### src/rtl/ika2151_pkg.sv
// rtl/ika2151_pkg.sv - shared slot-count constants and types for the IKA2151 core
package ika2151_pkg;

    localparam int SLOTS_DEF = 32;
    localparam int CYCLE_W   = $clog2(SLOTS_DEF);

    typedef logic [CYCLE_W-1:0] cycle_t;

    function automatic logic is_last_slot(input cycle_t c);
        return c == cycle_t'(SLOTS_DEF - 1);
    endfunction

endpackage

### src/rtl/ika2151_cendiv.sv
// rtl/ika2151_cendiv.sv - divides a clock enable into rising/falling-edge enables
module ika2151_cendiv #(
    parameter int DIV = 2
) (
    input  logic clk,
    input  logic rst_n,
    input  logic i_en_n,
    output logic o_pcen_n,
    output logic o_ncen_n
);

    localparam int PW = (DIV > 2) ? $clog2(DIV) : 1;
    localparam logic [PW-1:0] P_LAST = PW'(DIV - 1);
    localparam logic [PW-1:0] P_HALF = PW'(DIV / 2 - 1);

    logic          en;
    logic [PW-1:0] p_q;
    logic [PW-1:0] p_d;

    assign en = ~i_en_n;

    always_comb begin
        p_d = p_q;
        if (en) begin
            p_d = (p_q == P_LAST) ? '0 : p_q + PW'(1);
        end
    end

    always_ff @(posedge clk or negedge rst_n) begin
        if (!rst_n) begin
            p_q <= '0;
        end else begin
            p_q <= p_d;
        end
    end

    // Gated by rst_n so both enables read deasserted the instant reset asserts.
    assign o_ncen_n = ~(rst_n & en & (p_q == P_HALF));
    assign o_pcen_n = ~(rst_n & en & (p_q == P_LAST));

endmodule

### src/rtl/ika2151_timinggen.sv
// rtl/ika2151_timinggen.sv - phi1 enables, slot counter and IC sync; IKA2151_IC_SYNC_EN selects 2-flop IC sync
module ika2151_timinggen
    import ika2151_pkg::*;
#(
    parameter int SLOTS    = SLOTS_DEF,
    parameter int PHIM_DIV = 2
) (
    input  logic                     i_EMUCLK,
    input  logic                     i_RST_n,
    input  logic                     i_phiM_PCEN_n,
    input  logic                     i_IC_n,
    output logic                     o_phi1_PCEN_n,
    output logic                     o_phi1_NCEN_n,
    output logic [$clog2(SLOTS)-1:0] o_CYCLE,
    output logic                     o_CYCLE_LAST,
    output logic                     o_CNTRRST,
    output logic                     o_IC_n
);

    localparam int CW = $clog2(SLOTS);
    localparam logic [CW-1:0] SLOT_LAST = CW'(SLOTS - 1);

    logic          pcen;
    logic          ic_q;
    logic          ic_d;
    logic [CW-1:0] cnt_q;
    logic [CW-1:0] cnt_d;
`ifdef IKA2151_IC_SYNC_EN
    logic          ic_meta_q;
    logic          ic_meta_d;
`endif

    ika2151_cendiv #(
        .DIV(PHIM_DIV)
    ) u_cendiv (
        .clk      (i_EMUCLK),
        .rst_n    (i_RST_n),
        .i_en_n   (i_phiM_PCEN_n),
        .o_pcen_n (o_phi1_PCEN_n),
        .o_ncen_n (o_phi1_NCEN_n)
    );

    assign pcen = ~o_phi1_PCEN_n;

    always_comb begin
        ic_d  = ic_q;
        cnt_d = cnt_q;
`ifdef IKA2151_IC_SYNC_EN
        ic_meta_d = ic_meta_q;
`endif
        if (pcen) begin
`ifdef IKA2151_IC_SYNC_EN
            ic_meta_d = i_IC_n;
            ic_d      = ic_meta_q;
`else
            ic_d      = i_IC_n;
`endif
            // The load decision uses ic_q before this edge, so slot 0 follows IC release.
            if (!ic_q || cnt_q == SLOT_LAST) begin
                cnt_d = '0;
            end else begin
                cnt_d = cnt_q + CW'(1);
            end
        end
    end

    always_ff @(posedge i_EMUCLK or negedge i_RST_n) begin
        if (!i_RST_n) begin
            ic_q      <= 1'b0;
            cnt_q     <= '0;
`ifdef IKA2151_IC_SYNC_EN
            ic_meta_q <= 1'b0;
`endif
        end else begin
            ic_q      <= ic_d;
            cnt_q     <= cnt_d;
`ifdef IKA2151_IC_SYNC_EN
            ic_meta_q <= ic_meta_d;
`endif
        end
    end

    assign o_CYCLE      = cnt_q;
    assign o_CYCLE_LAST = (cnt_q == SLOT_LAST);
    assign o_CNTRRST    = (cnt_q == SLOT_LAST) & ic_q;
    assign o_IC_n       = ic_q;

endmodule

### config.mk
export PLATFORM = ihp-sg13g2
export DESIGN_NAME = ika2151_timinggen
export DESIGN_NICKNAME = d
export VERILOG_FILES = /design/src/rtl/ika2151_pkg.sv /design/src/rtl/ika2151_cendiv.sv /design/src/rtl/ika2151_timinggen.sv
export SDC_FILE = /design/constraint.sdc
export NUM_CORES = 1
export LEC_CHECK = 0
export ABC_AREA = 1
export ABC_CLOCK_PERIOD_IN_PS = 1500
export BUFFER_PORTS_ARGS = -buffer_cell sg13g2_buf_2
export CAP_MARGIN = 40
export CORE_AREA = 22 22 85 88
export CTS_BUF_LIST = sg13g2_buf_4 sg13g2_buf_8 sg13g2_buf_16
export CTS_CLUSTER_DIAMETER = 200
export DETAILED_ROUTE_END_ITERATION = 16
export DIE_AREA = 0 0 107 110
export GPL_TIMING_DRIVEN = 0
export SLEW_MARGIN = 20
export SYNTH_ARGS = -nofsm -noshare
export SYNTH_HDL_FRONTEND = slang
export SYNTH_HIERARCHICAL = 1
export SYNTH_SLANG_ARGS = --single-unit
### constraint.sdc
create_clock -name i_EMUCLK -period 1.5 [get_ports i_EMUCLK]
set_input_delay 0.3 -clock i_EMUCLK [delete_from_list [all_inputs] [get_ports i_EMUCLK]]
set_output_delay 0.3 -clock i_EMUCLK [all_outputs]
set_load 0.1 [all_outputs]
Word level (Yosys, flattened, before mapping). Index checks and enable logic that the tools add are counted.

Reduce and logical (&&, ||, !) cells: 2. Bitwise operators: 8. Add/subtract/negate cells: 2. Mux-type cells: 2. Eq/ne operators: 1.

Operator list (number): 5-bit by 1-bit adder with 5-bit output, second input constant (1); 5-bit equality test, second input constant (1); 5-bit two-way mux (1); 1-bit AND (4); 1-bit NOT (4); 1-bit adder, second input constant (1); 1-bit zero test (1); 1-bit logical OR (1); 1-bit two-way mux (1).

Register bits: 7. Input bits: 4. Logic and storage cells: 18. Output and inout bits: 10.

Longest topological paths before layout. Gate-level depths: netlist of run 1.

Depth in word-level cells: 4. Gate-level depth with buffers: 7. Mapped depth without buffers: 7.

Hierarchy. The synthesis of run 1 kept the hierarchy.

Modules (own cells, without submodules): ika2151_timinggen (instances 1, area an instance 557.0 sq um, cells each 37, sequential area each 293.9 sq um); ika2151_cendiv (instances 1, area an instance 98.0 sq um, cells each 6, sequential area each 49.0 sq um).

Worst setup path after synthesis of run 1. Ideal clock, no wire load.

Path type: reg2out. Start: register cnt_q[0], in the netlist o_CYCLE[0]. End: output o_CNTRRST. Data arrival time: 1638 ps. Slack: -438 ps. Data required time: 1200 ps. Cell stages (with the launch flop): 5. Path buffers: 0. Cell sequence: dfrbpq_1 nand2_1 nor2b_1 inv_1 nor3_1.

Longest elaborated chain between the ends: 2.

RTL lines: start: declaration (line ika2151_timinggen.sv:26) `logic [CW-1:0] cnt_q;`; start signal: assignment (line ika2151_timinggen.sv:76) `cnt_q <= cnt_d;`; 5-bit equality test (line ika2151_timinggen.sv:85) `assign o_CNTRRST = (cnt_q == SLOT_LAST) & ic_q;`; 1-bit AND (line ika2151_timinggen.sv:85); end: declaration (line ika2151_timinggen.sv:16) `output logic o_CNTRRST,`.

No other way between the ends.

Worst setup path in the final report of run 1.
Start: input i_RST_n. End: output o_phi1_PCEN_n.

Longest elaborated chain between the ends: 3.

RTL lines: start: declaration (line ika2151_timinggen.sv:9) `input logic i_RST_n,`; 1-bit AND (2 in a row) (line ika2151_cendiv.sv:39) `assign o_pcen_n = ~(rst_n & en & (p_q == P_LAST));`; 1-bit NOT (line ika2151_cendiv.sv:39); end: declaration (line ika2151_timinggen.sv:12) `output logic o_phi1_PCEN_n,`.

No other way between the ends.

==> summary.md, run 1 <==
| Metric | Value |
|---|---|
| Status | `completed` |
| CP max FO | `8` |
| Final Util | `21.15%` |
| Post-Syn Area | `655.0 um^2` |
| Worst skew pair latency | `160 ps` |
| WL final | `1.294 mm` |
| PD cells | `1096 nW/um^2` |
| First-pass GRT wire length | `2.109 mm` |
| Total Power | `936.9 uW` |
| CP Data Required Time | `1200 ps` |
| Post-CTS setup buffers | `0` |
| Row Count | `17` |
| Final setup TNS | `0 ps` |
| Largest net degree at the start of global routing | `9` |
| Max-cap viol count | `0` |
| Pre-CTS setup slack | `47.83 ps` |
| Placed cell count | `57` |
| Netlist cell types | `14` |
| IO Port Bufs | `13` |
| Tightest Pin Transition | `216.8 ps` |
| Sw frac | `44.51%` |
| Setup ws final | `239.5 ps` |
| Critical path endpoint category | `primary output` |
| DRC viols | `0` |
| Slew margin rel. | `91.35%` |
| Cts bufs inserted | `3` |
| Arrival time at the worst endpoint | `960 ps` |
| Multi-input gate area | `272.2 um^2` |
| Synth Warn # | `4` |
| DIE HEIGHT | `110 um` |
| Detail Route Antenna Nets | `0` |
| H-tree levels | `1` |
| Vias per cell | `4.984` |
| Core area | `4041 um^2` |
| Final period util | `84.03%` |
| Die X-Extent | `107 um` |
| Routability cong. | `0.4968` |
| Crit Reg-Reg Startpoint | `u_cendiv/p_q` |
| Starting density of the core | `16.21%` |
| Grt ovf | `0` |
| Area of the die | `11,770 um^2` |
| Fin. Hold Viols | `0` |
| CP Class | `input port to primary output` |
| Clock Tree Root | `buf_4` |
| Min Tclk post-route | `1260 ps` |
| Via count | `314` |
| Max-fanout violation count | `0` |
| Area delta synth->final | `30.47%` |
| HP Start | `i_phiM_PCEN_n` |
| CTS tree | `done` |
| I/O pins | `14` |
| Worst-path clk slew | `30 ps` |
| Internal Pwr Total | `519.7 uW` |
| Fmax | `793.4 MHz` |
| Clock Power Share | `12.7%` |
| Fin nets | `68` |
| Commonest non-fill, non-tap cell in the layout | `buf_2` |
| Clk_skew | `2.457 ps` |
| Avg Inst Size Synth | `15.23 um^2` |
| Hold_buf cts | `0` |
| Ratio of cells with drive above 1 in the final layout | `41.27%` |
| WL/cell | `20.54 um` |
| First DRT Iteration DRCs | `12` |
| Mapped Cells | `43` |
| Combinational group share of total power | `43.9%` |
| Synth Net Count | `47` |
| Finished Layout Cells | `63` |
| CTS sink cnt | `7` |
| Net Switching | `417.0 uW` |
| Vias in the first global route | `340` |
| Maximum VDD drop | `3.612 mV` |
| Post-cts repair resize count | `0` |
| Slew Limit Fails | `0` |
| Max Root-Sink Buffers | `2` |
| Final setup fails | `0` |
| Yosys reg bits | `7` |
| Final hold slack | `300.8 ps` |
| Filler instances | `306` |
| Placed Area | `791.1 um^2` |
| Seq/Total Area, Yosys | `52.35%` |
| Tot GR Track Use | `1.851%` |
| Detailed Routing Iterations Pass 1 | `2` |
| Reg power frac | `43.4%` |
| RSZ-0062 raised after global routing | `false` |
| Min-delay worst type | `input port to flop` |
| Final instance area | `854.6 um^2` |
| Diode count | `0` |
| N_taps | `0` |
| Register Area | `342.9 um^2` |
| Pleak | `199.3 nW` |
| Commonest cells after routing, fill and taps aside | `13 x buf_2, 7 x inv_1, 7 x nor2_1, 7 x dfrbpq_1, 4 x nor2_2` |
| Setup crit start | `i_RST_n` |
| Initial antenna violation count | `0` |
| CP Launch Type | `input port` |
| Hpwl dp | `1.076 mm` |
==> worst paths after layout <==
path / end / slack, ps / depth (start not counted)
worst max-delay path: o_phi1_PCEN_n / 240 / 4
worst min-delay path: u_cendiv/p_q / 300 / 2
worst max register to register: o_CYCLE[4] / 550 / 7
worst min register to register: u_cendiv/p_q / 310 / 1
max in group asynchronous: o_CYCLE[0] / 920 / 2
min in group asynchronous: o_CYCLE[2] / 310 / 1
==> state kept, by name (all words and copies together) (netlist names) <==
signal	count
u_cendiv/p_q	1
o_IC_n	1
o_CYCLE	5
==> final cells by class <==
cell class | count | area share, %
multi-input combinational | 28 | 31.85
clock inverter | 1 | 0.6369
inverter | 8 | 5.945
sequential | 7 | 40.13
timing repair buffer | 16 | 16.35
clock buffer | 3 | 5.096
==> power by group through the flow <==
stage | combinational, mW | sequential (mW) | clock [mW]
floorplan | 0.119 | 0.619 | 0
global placement | 0.413 | 0.407 | 0
detailed placement | 0.414 | 0.411 | 0
CTS | 0.415 | 0.409 | 0.123
global route | 0.439 | 0.415 | 0.133
finish | 0.411 | 0.407 | 0.119
==> worst max-delay path, cell delays in order <==
cell,delay [ps]
buf_2,70
buf_1,200
nand3_1,160
buf_2,230
==> synthesized netlist by cell type <==
master / instances / area share [%]
a21oi_1: 2 / 2.8
dfrbpq_1: 7 / 52
inv_1: 6 / 5.0
inv_2: 1 / 1.1
inv_4: 1 / 1.7
nand2_1: 3 / 3.3
nand2_2: 2 / 3.3
nand3_1: 2 / 2.8
nor2_1: 8 / 8.9
nor2_2: 3 / 5.0
nor2b_1: 2 / 2.8
nor3_1: 3 / 4.2
nor3_2: 1 / 2.5
xnor2_1: 2 / 4.4
==> metal layers <==
layer / global-route usage [%] / vias to the layer above / wire length [um]
Metal5: 0 / - / 0
Metal4: 0 / 0 / 1
Metal3: 3.471 / 2 / 641
Metal2: 3.962 / 134 / 651
Metal1: - / 178 / -
==> logic make-up after synthesis <==
family / count (synthesis) / share of synthesized area [%]
compound gates: 2 / 2.770
xor+xnor: 2 / 4.432
buf+inv: 8 / 7.756
flops: 7 / 52.35
simple gates: 24 / 32.69
No activity file was read; power rests on OpenSTA's default activity.
==> run 2: changes to the inputs <==
Settings changed: ABC_AREA 1 to 0, ABC_CLOCK_PERIOD_IN_PS 1500 to 1020.
Clock period 1.5 ns to 1.02 ns, I/O delays scaled along.
==> summary.md, run 2 <==
| Metric | Value |
|---|---|
| N_taps | `0 (unchanged)` |
| Starting density of the core | `15.76% (-0.45 points)` |
| CP Class | `flop to primary output` |
| Grt ovf | `0 (unchanged)` |
| Avg Inst Size Synth | `17.69 um^2 (+16%)` |
| Max Root-Sink Buffers | `2 (unchanged)` |
| Main synth FF type | `dfrbpq_1` |
| Via count | `307 (-2.2%)` |
| Arrival time at the worst endpoint | `850 ps (-110 ps)` |
| Pleak | `196.3 nW (-1.5%)` |
| Synth area leader | `dfrbpq_1` |
| Fin. Hold Viols | `0 (unchanged)` |
| Fin nets | `64 (-5.9%)` |
| Metal2 Track Usage GR | `4.044% (+0.082 points)` |
| CP Launch Type | `flop` |
| CP Data Required Time | `820 ps (-380 ps)` |
| DIE HEIGHT | `110 um (unchanged)` |
| Tot GR Track Use | `1.968% (+0.12 points)` |
| Filler instances | `307 (+0.33%)` |
| Top-count cell post-synth | `dfrbpq_1` |
| Clk_skew | `1.071 ps (-1.386 ps)` |
| Area delta synth->final | `46.44%` |
| DRC viols | `0 (unchanged)` |
| Tightest Pin Transition | `219.5 ps (+2.714 ps)` |
| Max-fanout violation count | `0 (unchanged)` |
| WL/cell | `25.19 um (+23%)` |
| Fmax | `947.3 MHz` |
| Row Count | `17 (unchanged)` |
| Post-Syn Area | `636.9 um^2 (-2.8%)` |
| Max-cap viol count | `0 (unchanged)` |
| Seq/Total Area, Yosys | `53.85% (+1.5 points)` |
| Vias per cell | `5.203 (+4.4%)` |
| Die X-Extent | `107 um (unchanged)` |
| Maximum VDD drop | `8.171 mV (+130%)` |
| Gr busiest metal | `Metal2` |
| Slew Limit Fails | `0 (unchanged)` |
| First DRT Iteration DRCs | `4 (-8)` |
| Netlist cell types | `17 (+3)` |
| Metal3 usage | `3.822% (+0.35 points)` |
| Hpwl dp | `1.120 mm (+4.0%)` |
| PD cells | `1468 nW/um^2 (+34%)` |
| Final setup fails | `1 (+1)` |
| Vias in the first global route | `358 (+5.3%)` |
| Placed Area | `778.4 um^2 (-1.6%)` |
| Core area | `4041 um^2 (unchanged)` |
| Post-synth top area share | `53.85% (+1.5 points)` |
| Area of the die | `11,770 um^2 (unchanged)` |
| Commonest cells after routing, fill and taps aside | `9 x buf_2, 6 x buf_4, 5 x buf_1` |
| Synth Net Count | `40 (-15%)` |
| I/O pins | `14 (unchanged)` |
| Yosys reg bits | `7 (unchanged)` |
| Failing checks | `setup timing` |
| Routability cong. | `0.5097 (+2.6%)` |
| Final period util | `103.5%` |
| Final instance area | `932.6 um^2 (+9.1%)` |
| First-pass GRT wire length | `2.311 mm (+9.6%)` |
| Max reg flops | `5 (unchanged)` |
| Largest net degree at the start of global routing | `9 (unchanged)` |
| Metal4 Use GR | `0% (unchanged)` |
| Ratio of cells with drive above 1 in the final layout | `44.07% (+2.8 points)` |
| CTS tree | `done` |
| IO Port Bufs | `13 (unchanged)` |
| RSZ-0062 raised after global routing | `true` |
| Slew margin rel. | `91.25% (-0.11 points)` |
| Largest cells by area after synthesis | `dfrbpq_1 54%, a21o_1 6.0%, nand2_1 4.6%, nand2b_1 4.3%, nand3_1 4.3%` |
| Detailed Routing Iterations Pass 1 | `3 (+1)` |
| Diode count | `0 (unchanged)` |
| Worst skew pair latency | `160 ps (about the same)` |
| Worst-path clk slew | `30 ps (about the same)` |
| Initial antenna violation count | `0 (unchanged)` |
| Detail Route Antenna Nets | `0 (unchanged)` |
| Cts bufs inserted | `3 (unchanged)` |
| Clock Tree Root | `buf_4` |
| Pre-CTS setup slack | `-180.0 ps (-227.8 ps)` |
| Synth Warn # | `4 (unchanged)` |
| Min-delay worst type | `input port to flop` |
| Commonest non-fill, non-tap cell in the layout | `buf_2` |
| WL final | `1.486 mm (+15%)` |
| Critical path endpoint category | `primary output` |
| Min Tclk post-route | `1056 ps` |
| Status | `finished with violations` |
| Setup ws final | `-35.63 ps (-275.2 ps)` |
| H-tree levels | `1 (unchanged)` |
| Mapped Cells | `36 (-16%)` |
| CTS sink cnt | `7 (unchanged)` |
| CP max FO | `2 (-6)` |
| Top cells by count, synth | `7 x dfrbpq_1, 4 x nand2_1` |
-- run 2: cell count changes in the layout (fill, tap and decap cells not counted), sizes merged, moves of 2 or more --
| cell | change |
|---|---|
| o21ai | +3 |
| nor2 | -9 |
| a21oi | -2 |
| and2 | +2 |
| buf | +3 |
| nor3 | -3 |
| nand2b | +3 |
| a21o | +3 |
| inv | -7 |
| mux2 | +2 |
-- run 2: area by class of cell --
cell class	count	area, um^2	share of cell area [%]
timing repair buffer	19	230.4	24.71
multi-input combinational	28	297.6	31.91
inverter	1	5.443	0.5837
clock inverter	1	5.443	0.5837
sequential	7	350.2	37.55
clock buffer	3	43.55	4.669
-- run 2: kinds of logic after synthesis --
| logic type | Yosys count | share of synthesized area (%) |
|---|---|---|
| and+or+nand+nor | 19 | 26.78 |
| DFF | 7 | 53.85 |
| AOI/OAI and AO/OA | 6 | 10.26 |
| muxes | 2 | 5.983 |
| xor gates and xnor gates | 1 | 2.279 |
| buffers and inverters | 1 | 0.8547 |
-- run 2: metal layers --
| layer | wire [um] | vias up |
|---|---|---|
| Metal3 | 776 | 2 |
| Metal4 | 5 | 0 |
| Metal2 | 704 | 131 |
| Metal5 | 0 | - |
| Metal1 | - | 174 |
-- run 2: worst paths after layout --
path                               startpoint           end  slack (ps)  depth (start not counted)
worst max register to register   u_cendiv/p_q    o_CYCLE[4]         150                          5
worst min register to register   u_cendiv/p_q  u_cendiv/p_q         320                          1
worst min-delay path            i_phiM_PCEN_n  u_cendiv/p_q         200                          2
worst max-delay path               o_CYCLE[2]     o_CNTRRST         -40                          4
min in group asynchronous             i_RST_n    o_CYCLE[2]         260                          1
max in group asynchronous             i_RST_n    o_CYCLE[4]         740                          1
-- run 2: timing repair --
| action | in CTS | in global routing |
|---|---|---|
| setup buffers | 5 | 0 |
| endpoints found under the setup margin | 5 | 4 |
| resized for setup | 8 | 1 |
| hold buffers | 0 | 0 |
| pin swaps | 2 | 1 |
-- run 2: through the flow --
step	setup TNS [ps]	utilization [%]	instances	power, mW	hold WS, ps
finish	-35.63	23.08	59	1.369	203.9
global route	-143.4	23.08	59	1.430	212.6
CTS	-41.84	22.95	59	1.378	205.5
detailed placement	-750.4	19.26	50	1.162	313.7
global placement	-186.0	19.08	49	1.146	289.2
floorplan	-937.4	-	36	1.038	276.4
-- run 2: critical path, cell delays in order, from the launching register on --
cell and delay, ps:
dfrbpq_2 190, nand4_1 170, nor2_2 90, and2_2 140, buf_16 90
-- run 2: where the power goes --
part,internal [mW],switching [mW]
clock network,0.110,0.0664
registers,0.516,0.0624
logic,0.168,0.446
